## src/rtl/dot_seq.sv

```systemverilog
// Dot-product sequencer driving an 8x8 signed MAC: bias load, operand streaming, two-cycle drain, capture.
// Define DOT_SEQ_SAT16_EN to clamp captured results to the signed 16-bit range and flag the clamp on res_sat.
module dot_seq #(
    parameter int LEN_W = 8
) (
    input  logic             clk,
    input  logic             rst_n,
    input  logic             cmd_valid,
    output logic             cmd_ready,
    input  logic [LEN_W-1:0] cmd_len,
    input  logic [31:0]      cmd_bias,
    input  logic             in_valid,
    output logic             in_ready,
    input  logic [7:0]       in_x,
    input  logic [7:0]       in_y,
    output logic             mac_en,
    output logic             mac_acc_load,
    output logic [7:0]       mac_x,
    output logic [7:0]       mac_y,
    output logic [31:0]      mac_z,
    input  logic [31:0]      mac_result,
    output logic             res_valid,
    input  logic             res_ready,
    output logic [31:0]      res_data,
    output logic             res_sat
);

    typedef enum logic [2:0] {
        IDLE,
        LOAD,
        STREAM,
        DRAIN,
        CAPT,
        OUT
    } state_t;

    localparam logic [LEN_W-1:0] ONE = LEN_W'(1);

    state_t           state;
    state_t           state_nxt;
    logic [LEN_W-1:0] len_q;
    logic [LEN_W-1:0] cnt_q;
    logic [31:0]      bias_q;
    logic             drain_q;
    logic [31:0]      res_data_q;
    logic             res_sat_q;
    logic [31:0]      capt_data;
    logic             capt_sat;
    logic             last_pair;

    assign last_pair = (cnt_q == (len_q - ONE));

`ifdef DOT_SEQ_SAT16_EN
    always_comb begin
        capt_data = mac_result;
        capt_sat  = 1'b0;
        if ($signed(mac_result) > 32'sd32767) begin
            capt_data = 32'h0000_7FFF;
            capt_sat  = 1'b1;
        end else if ($signed(mac_result) < -32'sd32768) begin
            capt_data = 32'hFFFF_8000;
            capt_sat  = 1'b1;
        end
    end
`else
    assign capt_data = mac_result;
    assign capt_sat  = 1'b0;
`endif

    // drain_q selects between the two DRAIN cycles; result registers hold steady through OUT
    always_ff @(posedge clk) begin
        if (!rst_n) begin
            state      <= IDLE;
            len_q      <= '0;
            cnt_q      <= '0;
            bias_q     <= '0;
            drain_q    <= 1'b0;
            res_data_q <= '0;
            res_sat_q  <= 1'b0;
        end else begin
            state <= state_nxt;
            case (state)
                IDLE: begin
                    if (cmd_valid) begin
                        len_q  <= cmd_len;
                        bias_q <= cmd_bias;
                        cnt_q  <= '0;
                    end
                end
                STREAM: begin
                    if (in_valid) begin
                        cnt_q <= cnt_q + ONE;
                    end
                end
                DRAIN: begin
                    drain_q <= ~drain_q;
                end
                CAPT: begin
                    res_data_q <= capt_data;
                    res_sat_q  <= capt_sat;
                end
                default: begin
                end
            endcase
        end
    end

    // cmd_ready is masked by reset so nothing looks acceptable while rst_n is low
    assign cmd_ready = (state == IDLE) && rst_n;
    assign res_data  = res_data_q;
    assign res_sat   = res_sat_q;

    always_comb begin
        state_nxt    = state;
        in_ready     = 1'b0;
        mac_en       = 1'b0;
        mac_acc_load = 1'b0;
        mac_x        = 8'h00;
        mac_y        = 8'h00;
        mac_z        = 32'h0000_0000;
        res_valid    = 1'b0;
        case (state)
            IDLE: begin
                if (cmd_valid) begin
                    state_nxt = LOAD;
                end
            end
            LOAD: begin
                mac_en       = 1'b1;
                mac_acc_load = 1'b1;
                mac_z        = bias_q;
                state_nxt    = (len_q != '0) ? STREAM : DRAIN;
            end
            STREAM: begin
                in_ready = 1'b1;
                mac_en   = in_valid;
                mac_x    = in_x;
                mac_y    = in_y;
                if (in_valid && last_pair) begin
                    state_nxt = DRAIN;
                end
            end
            DRAIN: begin
                mac_en = 1'b1;
                if (drain_q) begin
                    state_nxt = CAPT;
                end
            end
            CAPT: begin
                state_nxt = OUT;
            end
            OUT: begin
                res_valid = 1'b1;
                if (res_ready) begin
                    state_nxt = IDLE;
                end
            end
            default: begin
                state_nxt = IDLE;
            end
        endcase
    end

endmodule

```

## config.mk

```make
export PLATFORM = ihp-sg13g2
export DESIGN_NAME = dot_seq
export DESIGN_NICKNAME = d
export VERILOG_FILES = /design/src/rtl/dot_seq.sv
export SDC_FILE = /design/constraint.sdc
export NUM_CORES = 1
export LEC_CHECK = 0
export BUFFER_PORTS_ARGS = -buffer_cell sg13g2_buf_2
export CAP_MARGIN = 25
export CELL_PAD_IN_SITES_DETAIL_PLACEMENT = 1
export CELL_PAD_IN_SITES_GLOBAL_PLACEMENT = 1
export CORE_MARGIN = 24
export CORE_UTILIZATION = 25
export DETAILED_ROUTE_END_ITERATION = 16
export GPL_TIMING_DRIVEN = 0
export MAX_ROUTING_LAYER = Metal4
export PLACE_DENSITY_LB_ADDON = 0.1
export SLEW_MARGIN = 20
export SYNTH_ARGS = -nofsm -noshare
export SYNTH_HDL_FRONTEND = slang
export SYNTH_SLANG_ARGS = --single-unit
```

## constraint.sdc

```tcl
create_clock -name clk -period 2 [get_ports clk]
set_input_delay 0.2 -clock clk [delete_from_list [all_inputs] [get_ports clk]]
set_output_delay 0.2 -clock clk [all_outputs]
set_load 0.005 [all_outputs]
```

==> results of run 1 <==
-- worst min path at each step --
stage | end | depth (start not counted)
finish | bias_q[24]$_SDFFE_PN0P_ | 3
global route | bias_q[24]$_SDFFE_PN0P_ | 3
CTS | bias_q[29]$_SDFFE_PN0P_ | 3
detailed placement | bias_q[2]$_SDFFE_PN0P_ | 2
global placement | bias_q[12]$_SDFFE_PN0P_ | 2
floorplan | bias_q[0]$_SDFFE_PN0P_ | 2
-- cells in the final DEF, fill, tap and decap left out, types with 2 or more instances in the layout --
cell type	count
dfrbpq_1	84
a21oi_1	79
tiehi	84
nand2_1	83
xor2_1	4
nor2b_1	9
buf_8	3
buf_2	197
and2_1	56
mux2_1	5
nor3_1	4
and3_1	2
xnor2_1	8
buf_1	57
nand3_1	43
nand2b_1	33
nor4_2	2
nor2_1	15
o21ai_1	5
buf_16	16
inv_1	16
a22oi_1	5
-- synth_stat cells (2+ instances only) --
cell and instances:
dfrbpq_1 84, nand2_1 83, a21oi_1 79, and2_1 56, nand3_1 43, nand2b_1 33
buf_1 22, buf_2 21, nor2_1 15, nor2b_1 10, xnor2_1 8, a22oi_1 5
mux2_1 5, o21ai_1 5, inv_1 4, nor3_1 4, xor2_1 4, and3_1 2
buf_8 2, nor4_2 2
-- routing by layer --
layer / track usage / vias to the layer above / part of all wire
Metal1: - / 2258 / -
Metal2: 0.153 / 1833 / 0.53
Metal3: 0.105 / 22 / 0.47
Metal4: 0 / 0 / 0.0042
Metal5: - / - / 0
-- layout make-up --
cell class / count / area share
flip-flops and latches: 84 / 0.371
clock buffers: 17 / 0.0675
tie cells: 85 / 0.0556
multi-input cells: 361 / 0.296
clock inverters: 12 / 0.00589
plain buffers: 45 / 0.0358
repair buffers: 211 / 0.167
inverters: 4 / 0.00196
-- stage by stage --
step | util | instances | instance area, µm²
4_1_cts | 0.361 | 817 | 11100
6_report | 0.361 | 819 | 11100
3_5_place_dp | 0.334 | 788 | 10300
5_1_grt | 0.361 | 819 | 11100
3_3_place_gp | 0.326 | 754 | 10000
2_1_floorplan | - | 579 | 8430
-- state kept, by name (all words and copies together), names as in the netlist --
register and cells:
bias_q 32, len_q 8, drain_q 1, cnt_q 8
res_data 32, state 3
-- worst max-delay path, delay by kind of cell, from the launching register on --
family	cells	cell delay (ns)
simple gates	3	0.41
buf+inv	6	0.73
flops	1	0.18
-- power by group through the flow --
stage,sequential (mW),combinational (mW),clock [mW]
after floorplan,2.54,0.602,0
after global placement,2.55,0.972,0
after detailed placement,2.56,1.07,0
after CTS,2.54,1.07,1.85
after global routing,2.55,1.20,1.92
final,2.53,1.06,1.80
-- timing repair --
item,4_1_cts,5_1_grt
setup buffers,0,2
endpoints found under the setup margin,0,24
gates resized for setup,0,2
-- kinds of logic (layout without fill, tap and decap cells) --
logic type | after synthesis | count (layout) | share of synthesized area
compound gates | 90 | 90 | 0.106
xor+xnor | 12 | 12 | 0.0223
buf+inv | 49 | 289 | 0.0536
flops | 84 | 84 | 0.526
mux | 5 | 5 | 0.0116
other cells | 2 | 85 | 0.00185
simple gates | 254 | 254 | 0.279
==> run_results.csv, run 1 <==
group,metric,value,unit
power,p_int,4.15,mW
synth,netlist_instances,496,
worst_setup_path,r2r-start,"state[1]$_SDFFE_PN0P_",
flow_run,cap_violations,0,
drt,via_count,4113,
worst_setup_path,crit_path_end,"mac_z[4]",
floorplanning,die_h,225,µm
layout,multiInputGateArea,3280,µm²
power,power.share.clock,0.334,
sta,relSlewSlack,0.899,
sta,drv_fanout,1,
worst_setup_path,slowest_delay,0.18,ns
drt,drt_first_pass_iters,4,
synth,synth_cell_types,29,
floorplanning,initial_core_util,0.255,
synth,synth.avg_cell_area,15.8,µm²
status,status,"finished with violations",
placed_design,port_buffers,175,
clock_network,cts_buffer_depth,2,
grt,grt_max_degree,17,
worst_setup_path,startpoint_type,"flip-flop",
sta,slew_violations,0,
drt,ant_nets,0,
clock_network,cts_max_level,4,
floorplanning,coreArea,30700,µm²
worst_setup_path,path_max_fanout,8,
sta,fmax,545,MHz
drt,metal3_length,11100,µm
drt,wl_per_cell,29.0,µm
synth,synth-warning-count,1,
power,finalPower,5.39,mW
sta,worst_slack,0.166,ns
worst_setup_path,cp.required,1.80,ns
synth,synth-main-ff-cell,"dfrbpq_1",
power,p_switching,1.24,mW
floorplanning,die_x,225,µm
floorplanning,rows,46,
synth,synth_top_area_cell,"dfrbpq_1",
sta,setup_tns,0,ns
power,combPwrFrac,0.196,
placed_design,hpwl,19800,µm
clock_network,clk_latency,0.31,ns
grt,grt_usage,0.0877,
drt,drt_iter0_drc,117,
sta,period_minus_slack,1.83,ns
drt,vias_per_cell,5.02,
drt,wl_metal4,100,µm
status,violations,"max-fanout violations",
floorplanning,io_pins,179,
drt,drt_wl_total,23800,µm
layout,area_growth,41.8,%
grt,grt_pass1_vias,4715,
power,irDropWorstVdd,9380,µV
floorplanning,fp.dieArea,50600,µm²
layout,final-seq-area,4120,µm²
placed_design,dp_slack,0.357,ns
sta,hold_violations,0,
drt,drc,0,
power,sw_frac_of_total,0.231,
worst_setup_path,cp-startpoint,"state[0]$_SDFFE_PN0P_",
layout,n_fill_cell,2280,
sta,holdWs,0.0650,ns
power,leakage,1210,nW
worst_hold_path,hold_class,"input port to flip-flop",
grt,antenna_found_initial,0,
grt,overflow,0,
synth,ys_seq_area_frac,0.526,
layout,nets,902,
clock_network,clock-sinks,84,
synth,synth-seq-cells,84,
clock_network,cts_tree,"built",
worst_setup_path,crit_type,"flip-flop to output port",
sta,worstMarginPinSlew,0.253,ns
sta,setup_violations,0,
layout,drive_above_1_share,0.267,
clock_network,postCtsHoldBufs,0,
worst_setup_path,worst_r2r_endpoint,"res_data[22]$_SDFFE_PN0P_",
sta,rsz0062_at_grt,"false",
worst_hold_path,hp-start,"cmd_bias[24]",
synth,synth.area.top_cells,"dfrbpq_1, a21oi_1, nand2_1",
power,seq_power_share,0.470,
worst_setup_path,cp_cell_sequence,"buf_2 > buf_1 > nor2b_2 > nor2b_1 > buf_2 > buf_2 > buf_1 > and2_1 > buf_2",
grt,grt_pass1_wl,35400,µm
clock_network,path_clk_slew,0.03,ns
worst_setup_path,end_kind,"output port",
floorplanning,tap_cells,0,
sta,post-route-period-util,0.917,
worst_setup_path,worstPathArrival,1.63,ns
power,p_per_area,486,nW/µm²
worst_setup_path,r2r_setup_slack,0.45,ns
worst_setup_path,critPathMostFrequentCell,"buf_2",
synth,netlist_area,7830,µm²
sta,fin_skew,0.0138,ns
worst_setup_path,worstRegToRegCells,10,
worst_setup_path,slowest_stage,"dfrbpq_1",
clock_network,cts-root-buf,"buf_8",
drt,metal2_length,12600,µm
layout,n_antenna_cell,0,
clock_network,cts_buffers,17,
placed_design,place.gp.congestion,0.740,
synth,synth_top_area_share,0.526,
Note: power is estimated with default switching activity, not from simulation.
==> run 2, diff against run 1 <==
Settings changed: CORE_ASPECT_RATIO set to 0.5, SLEW_MARGIN 20 to not set.
==> run 2 against run 1 <==
The flow still finishes with violations (max-fanout violations); die area up 2.0%; final cell count down 0.24%; sequential share of layout area about the same; first-iteration DRC count up 30%; worst hold slack better by 0.0088 ns; utilization up 0.51 points; clock skew down 0.0095 ns; clock power about the same; register-to-register slack worse by 0.09 ns; wire length down 3.7%.
==> run_results.csv, run 2 (synthesized netlist as in run 1, its figures left out) <==
group,metric,value,unit
power,p_per_area,485,nW/µm²
sta,drv_fanout,1,
worst_setup_path,path_max_fanout,8,
drt,ant_nets,0,
clock_network,cts-root-buf,"buf_8",
sta,fin_skew,0.00428,ns
drt,vias_per_cell,4.88,
worst_setup_path,slowest_delay,0.18,ns
clock_network,cts_buffer_depth,2,
flow_run,cap_violations,0,
sta,period_minus_slack,1.80,ns
drt,drt_iter0_drc,152,
drt,wl_per_cell,28.0,µm
worst_setup_path,r2r_setup_slack,0.36,ns
status,violations,"max-fanout violations",
drt,drt_wl_total,22900,µm
placed_design,port_buffers,175,
floorplanning,die_h,173,µm
clock_network,clk_latency,0.30,ns
layout,n_fill_cell,2208,
sta,fmax,554,MHz
floorplanning,fp.dieArea,51600,µm²
floorplanning,io_pins,179,
floorplanning,initial_core_util,0.259,
grt,grt_pass1_vias,4584,
placed_design,dp_slack,0.326,ns
worst_setup_path,slowest_stage,"dfrbpq_1",
drt,drc,0,
sta,worst_slack,0.196,ns
clock_network,cts_tree,"built",
floorplanning,tap_cells,0,
layout,final_cell_mix,"buf_2, dfrbpq_1, tiehi, nand2_1, a21oi_1",
sta,setup_violations,0,
layout,layout_commonest_cell,"buf_2",
grt,grt_pass1_wl,34600,µm
sta,worstMarginPinSlew,0.233,ns
grt,overflow,0,
sta,post-route-period-util,0.902,
worst_hold_path,hold_class,"input port to flip-flop",
sta,rsz0062_at_grt,"false",
layout,final_util,0.366,
worst_setup_path,end_kind,"output port",
placed_design,place.gp.congestion,0.631,
layout,area_growth,41.6,%
worst_setup_path,startpoint_type,"flip-flop",
sta,relSlewSlack,0.907,
layout,multiInputGateArea,3280,µm²
worst_setup_path,crit_type,"flip-flop to output port",
sta,slew_violations,0,
worst_setup_path,cp.required,1.80,ns
worst_setup_path,critPathMostFrequentCell,"buf_2",
sta,holdWs,0.0737,ns
floorplanning,die_x,298,µm
grt,grt_usage,0.0819,
clock_network,cts_max_level,4,
layout,n_antenna_cell,0,
drt,via_count,3991,
clock_network,cts_buffers,17,
power,leakage,1180,nW
layout,nets,900,
power,irDropWorstVdd,4490,µV
layout,final-seq-area,4120,µm²
grt,grt_max_degree,17,
worst_setup_path,worstPathArrival,1.60,ns
placed_design,hpwl,18800,µm
drt,drt_first_pass_iters,4,
clock_network,path_clk_slew,0.03,ns
floorplanning,coreArea,30200,µm²
clock_network,clock-sinks,84,
layout,drive_above_1_share,0.269,
clock_network,postCtsHoldBufs,0,
status,status,"finished with violations",
grt,antenna_found_initial,0,
sta,setup_tns,0,ns
sta,hold_violations,0,
clock_network,postCtsSetupRepairBufs,0,
floorplanning,rows,32,
worst_setup_path,cp_cell_sequence,"buf_2 > buf_1 > nor2b_2 > nor2b_1 > buf_2 > buf_2 > buf_1 > and2_1 > buf_2",
==> run 2: cell count changes in the layout (fill, tap and decap cells not counted), sizes merged <==
cell,delta
buf,-2
==> run 2: timing repair <==
item	4_1_cts	5_1_grt
resized for setup	0	3
hold endpoints to repair	0	0
setup endpoints to repair	0	23
==> run 2: path summary, 6_finish.rpt <==
kind,startpoint,to,depth (start not counted)
worst min-delay path,mac_result[23],res_data[23]$_SDFFE_PN0P_,3
worst max register to register,state[1]$_SDFFE_PN0P_,res_data[9]$_SDFFE_PN0P_,10
worst min register to register,bias_q[24]$_SDFFE_PN0P_,bias_q[24]$_SDFFE_PN0P_,2
worst max-delay path,state[0]$_SDFFE_PN0P_,mac_z[30],9
==> run 2: area by class of cell <==
class | count | area share
Clock inverter | 12 | 0.00589
Buffer | 45 | 0.0358
Clock buffer | 17 | 0.0676
Inverter | 4 | 0.00196
Tie cell | 85 | 0.0557
Sequential cell | 84 | 0.371
Timing Repair Buffer | 209 | 0.166
Multi-Input combinational cell | 361 | 0.296
==> run 2: worst max-delay path, delay by kind of cell, from the launching register on <==
kind / cells / cell delay, ns
buf+inv: 6 / 0.71
simple gates: 3 / 0.42
flops: 1 / 0.18
==> run 2: metal layers <==
layer	up-vias	global-route usage	wire length, µm
Metal5	-	-	0
Metal4	0	0	50
Metal3	10	0.0844	8600
Metal2	1730	0.161	14300
Metal1	2251	-	-
==> run 2: metrics by stage <==
step | total power [mW] | cell area, µm² | std cells
global placement | 3.54 | 10000 | 754
floorplan | 3.14 | 8430 | 579
finish | 5.37 | 11100 | 817
CTS | 5.46 | 11100 | 817
detailed placement | 3.61 | 10300 | 788
global route | 5.66 | 11100 | 817
==> run 2: report_power, final <==
group	switching [mW]	internal (mW)	total [mW]
Combinational	0.588	0.449	1.04
Sequential	0.0514	2.48	2.53
Clock	0.589	1.21	1.80
Total	1.23	4.14	5.37
==> run 3, diff against run 2 <==
Settings changed: CORE_UTILIZATION 25 to 42.
==> run 3 against run 2 <==
Highest routed layer unchanged; the flow still finishes with violations (max-fanout violations); critical path depth unchanged; register-to-register slack worse by 0.03 ns; combinational power about the same.
==> run_results.csv, run 3 (synthesized netlist as in run 1, its figures left out) <==
group,metric,value,unit
clock_network,clk_latency,0.29,ns
floorplanning,rows,24,
floorplanning,tap_cells,0,
worst_setup_path,startpoint_type,"flip-flop",
layout,area_growth,41.6,%
sta,worstMarginPinSlew,0.231,ns
floorplanning,die_h,145,µm
status,violations,"max-fanout violations",
drt,drt_wl_total,22500,µm
sta,drv_fanout,1,
drt,vias_per_cell,5.02,
grt,grt_usage,0.119,
sta,hold_violations,0,
placed_design,hpwl,18400,µm
clock_network,clock-sinks,84,
grt,top_usage_layer,"Metal2",
drt,wl_metal4,176,µm
floorplanning,die_x,241,µm
grt,grt_pass1_wl,34300,µm
grt,antenna_found_initial,0,
floorplanning,io_pins,179,
clock_network,path_clk_slew,0.03,ns
sta,relSlewSlack,0.908,
grt,overflow,0,
sta,rsz0062_at_grt,"false",
placed_design,dp.cells,788,
placed_design,place.gp.congestion,0.689,
power,leakage,379,nW
clock_network,cts_tree,"built",
power,irDropWorstVdd,6840,µV
worst_setup_path,end_kind,"output port",
layout,n_fill_cell,1250,
drt,metal3_length,9340,µm
grt,globalRoutemetal2Util,0.224,
flow_run,cap_violations,0,
drt,via_count,4104,
sta,slew_violations,0,
floorplanning,initial_core_util,0.447,
grt,use_metal3,0.130,
sta,setup_tns,0,ns
sta,fin_skew,0.00370,ns
sta,post-route-period-util,0.921,
worst_hold_path,hold_class,"input port to flip-flop",
grt,grt_max_degree,17,
clock_network,cts_max_level,4,
layout,layout_commonest_cell,"buf_2",
status,status,"finished with violations",
drt,drt_iter0_drc,240,
layout,final_cell_mix,"buf_2, dfrbpq_1, tiehi, nand2_1, a21oi_1",
clock_network,cts_buffer_depth,2,
drt,ant_nets,0,
layout,nets,900,
floorplanning,fp.dieArea,34800,µm²
layout,post_layout_nonfiller_instances,817,
placed_design,port_buffers,175,
worst_setup_path,crit_type,"flip-flop to output port",
worst_setup_path,cp.required,1.80,ns
layout,n_antenna_cell,0,
floorplanning,coreArea,17500,µm²
layout,drive_above_1_share,0.269,
sta,fmax,543,MHz
sta,period_minus_slack,1.84,ns
clock_network,cts-root-buf,"buf_8",
worst_setup_path,worstPathArrival,1.64,ns
drt,drc,0,
drt,metal2_length,13000,µm
worst_setup_path,path_max_fanout,8,
power,p_per_area,484,nW/µm²
power,finalPower,5.36,mW
grt,grt_pass1_vias,4666,
layout,final_util,0.633,
drt,wl_per_cell,27.6,µm
sta,setup_violations,0,
grt,grt_util_metal4,0.000247,
drt,drt_first_pass_iters,4,
clock_network,cts_buffers,17,
[run 3: cell counts in the layout (fill, tap and decap cells not counted)]
Identical to the previous run, type by type.
[run 3: final timing paths]
path,startpoint,slack (ns),cells past startpoint,to
hold reg to reg,bias_q[16]$_SDFFE_PN0P_,0.30,2,bias_q[16]$_SDFFE_PN0P_
hold / removal,mac_result[2],0.08,3,res_data[2]$_SDFFE_PN0P_
setup reg to reg,state[1]$_SDFFE_PN0P_,0.33,10,res_data[13]$_SDFFE_PN0P_
setup / recovery,state[0]$_SDFFE_PN0P_,0.16,9,mac_z[15]
[run 3: metrics by stage]
step / worst slack (ns) / hold WS, ns / instance area (µm²)
after floorplan: 0.896 / 0.277 / 8430
after global placement: 0.707 / 0.285 / 10000
after detailed placement: 0.367 / 0.290 / 10300
after CTS: 0.0657 / 0.0570 / 11100
after global routing: 0.0185 / 0.0559 / 11100
final: 0.158 / 0.0757 / 11100
[run 3: routing by layer]
metal	vias up	part of all wire
Metal1	2243	-
Metal2	1827	0.58
Metal3	34	0.41
Metal4	0	0.0078
Metal5	-	0
[run 3: area by class of cell]
| class | instances | area (µm²) | area share |
|---|---|---|---|
| sequential | 84 | 4120 | 0.371 |
| buffer | 45 | 397 | 0.0358 |
| inverter | 4 | 21.8 | 0.00196 |
| tie | 85 | 617 | 0.0557 |
| clock inverter | 12 | 65.3 | 0.00589 |
| multi-input combinational | 361 | 3280 | 0.296 |
| timing repair buffer | 209 | 1840 | 0.166 |
| clock buffer | 17 | 749 | 0.0676 |
[run 3: power breakdown]
part / switching, mW / internal [mW] / total [mW]
Sequential: 0.0554 / 2.48 / 2.53
Combinational: 0.591 / 0.449 / 1.04
Clock: 0.572 / 1.21 / 1.79
[run 3: worst max-delay path, cell delays in order, from the launching register on]
cell      delay, ns
dfrbpq_1       0.18
buf_2          0.09
buf_1          0.16
nor2b_2        0.19
nor2b_1        0.12
buf_2          0.14
buf_2          0.10
buf_1          0.15
and2_1         0.13
buf_2          0.08
[run 3: timing repair]
item                       in CTS  in global routing
hold buffers                    0                  0
resized for setup               0                  3
setup endpoints to repair       0                 23
setup buffers                   0                  0
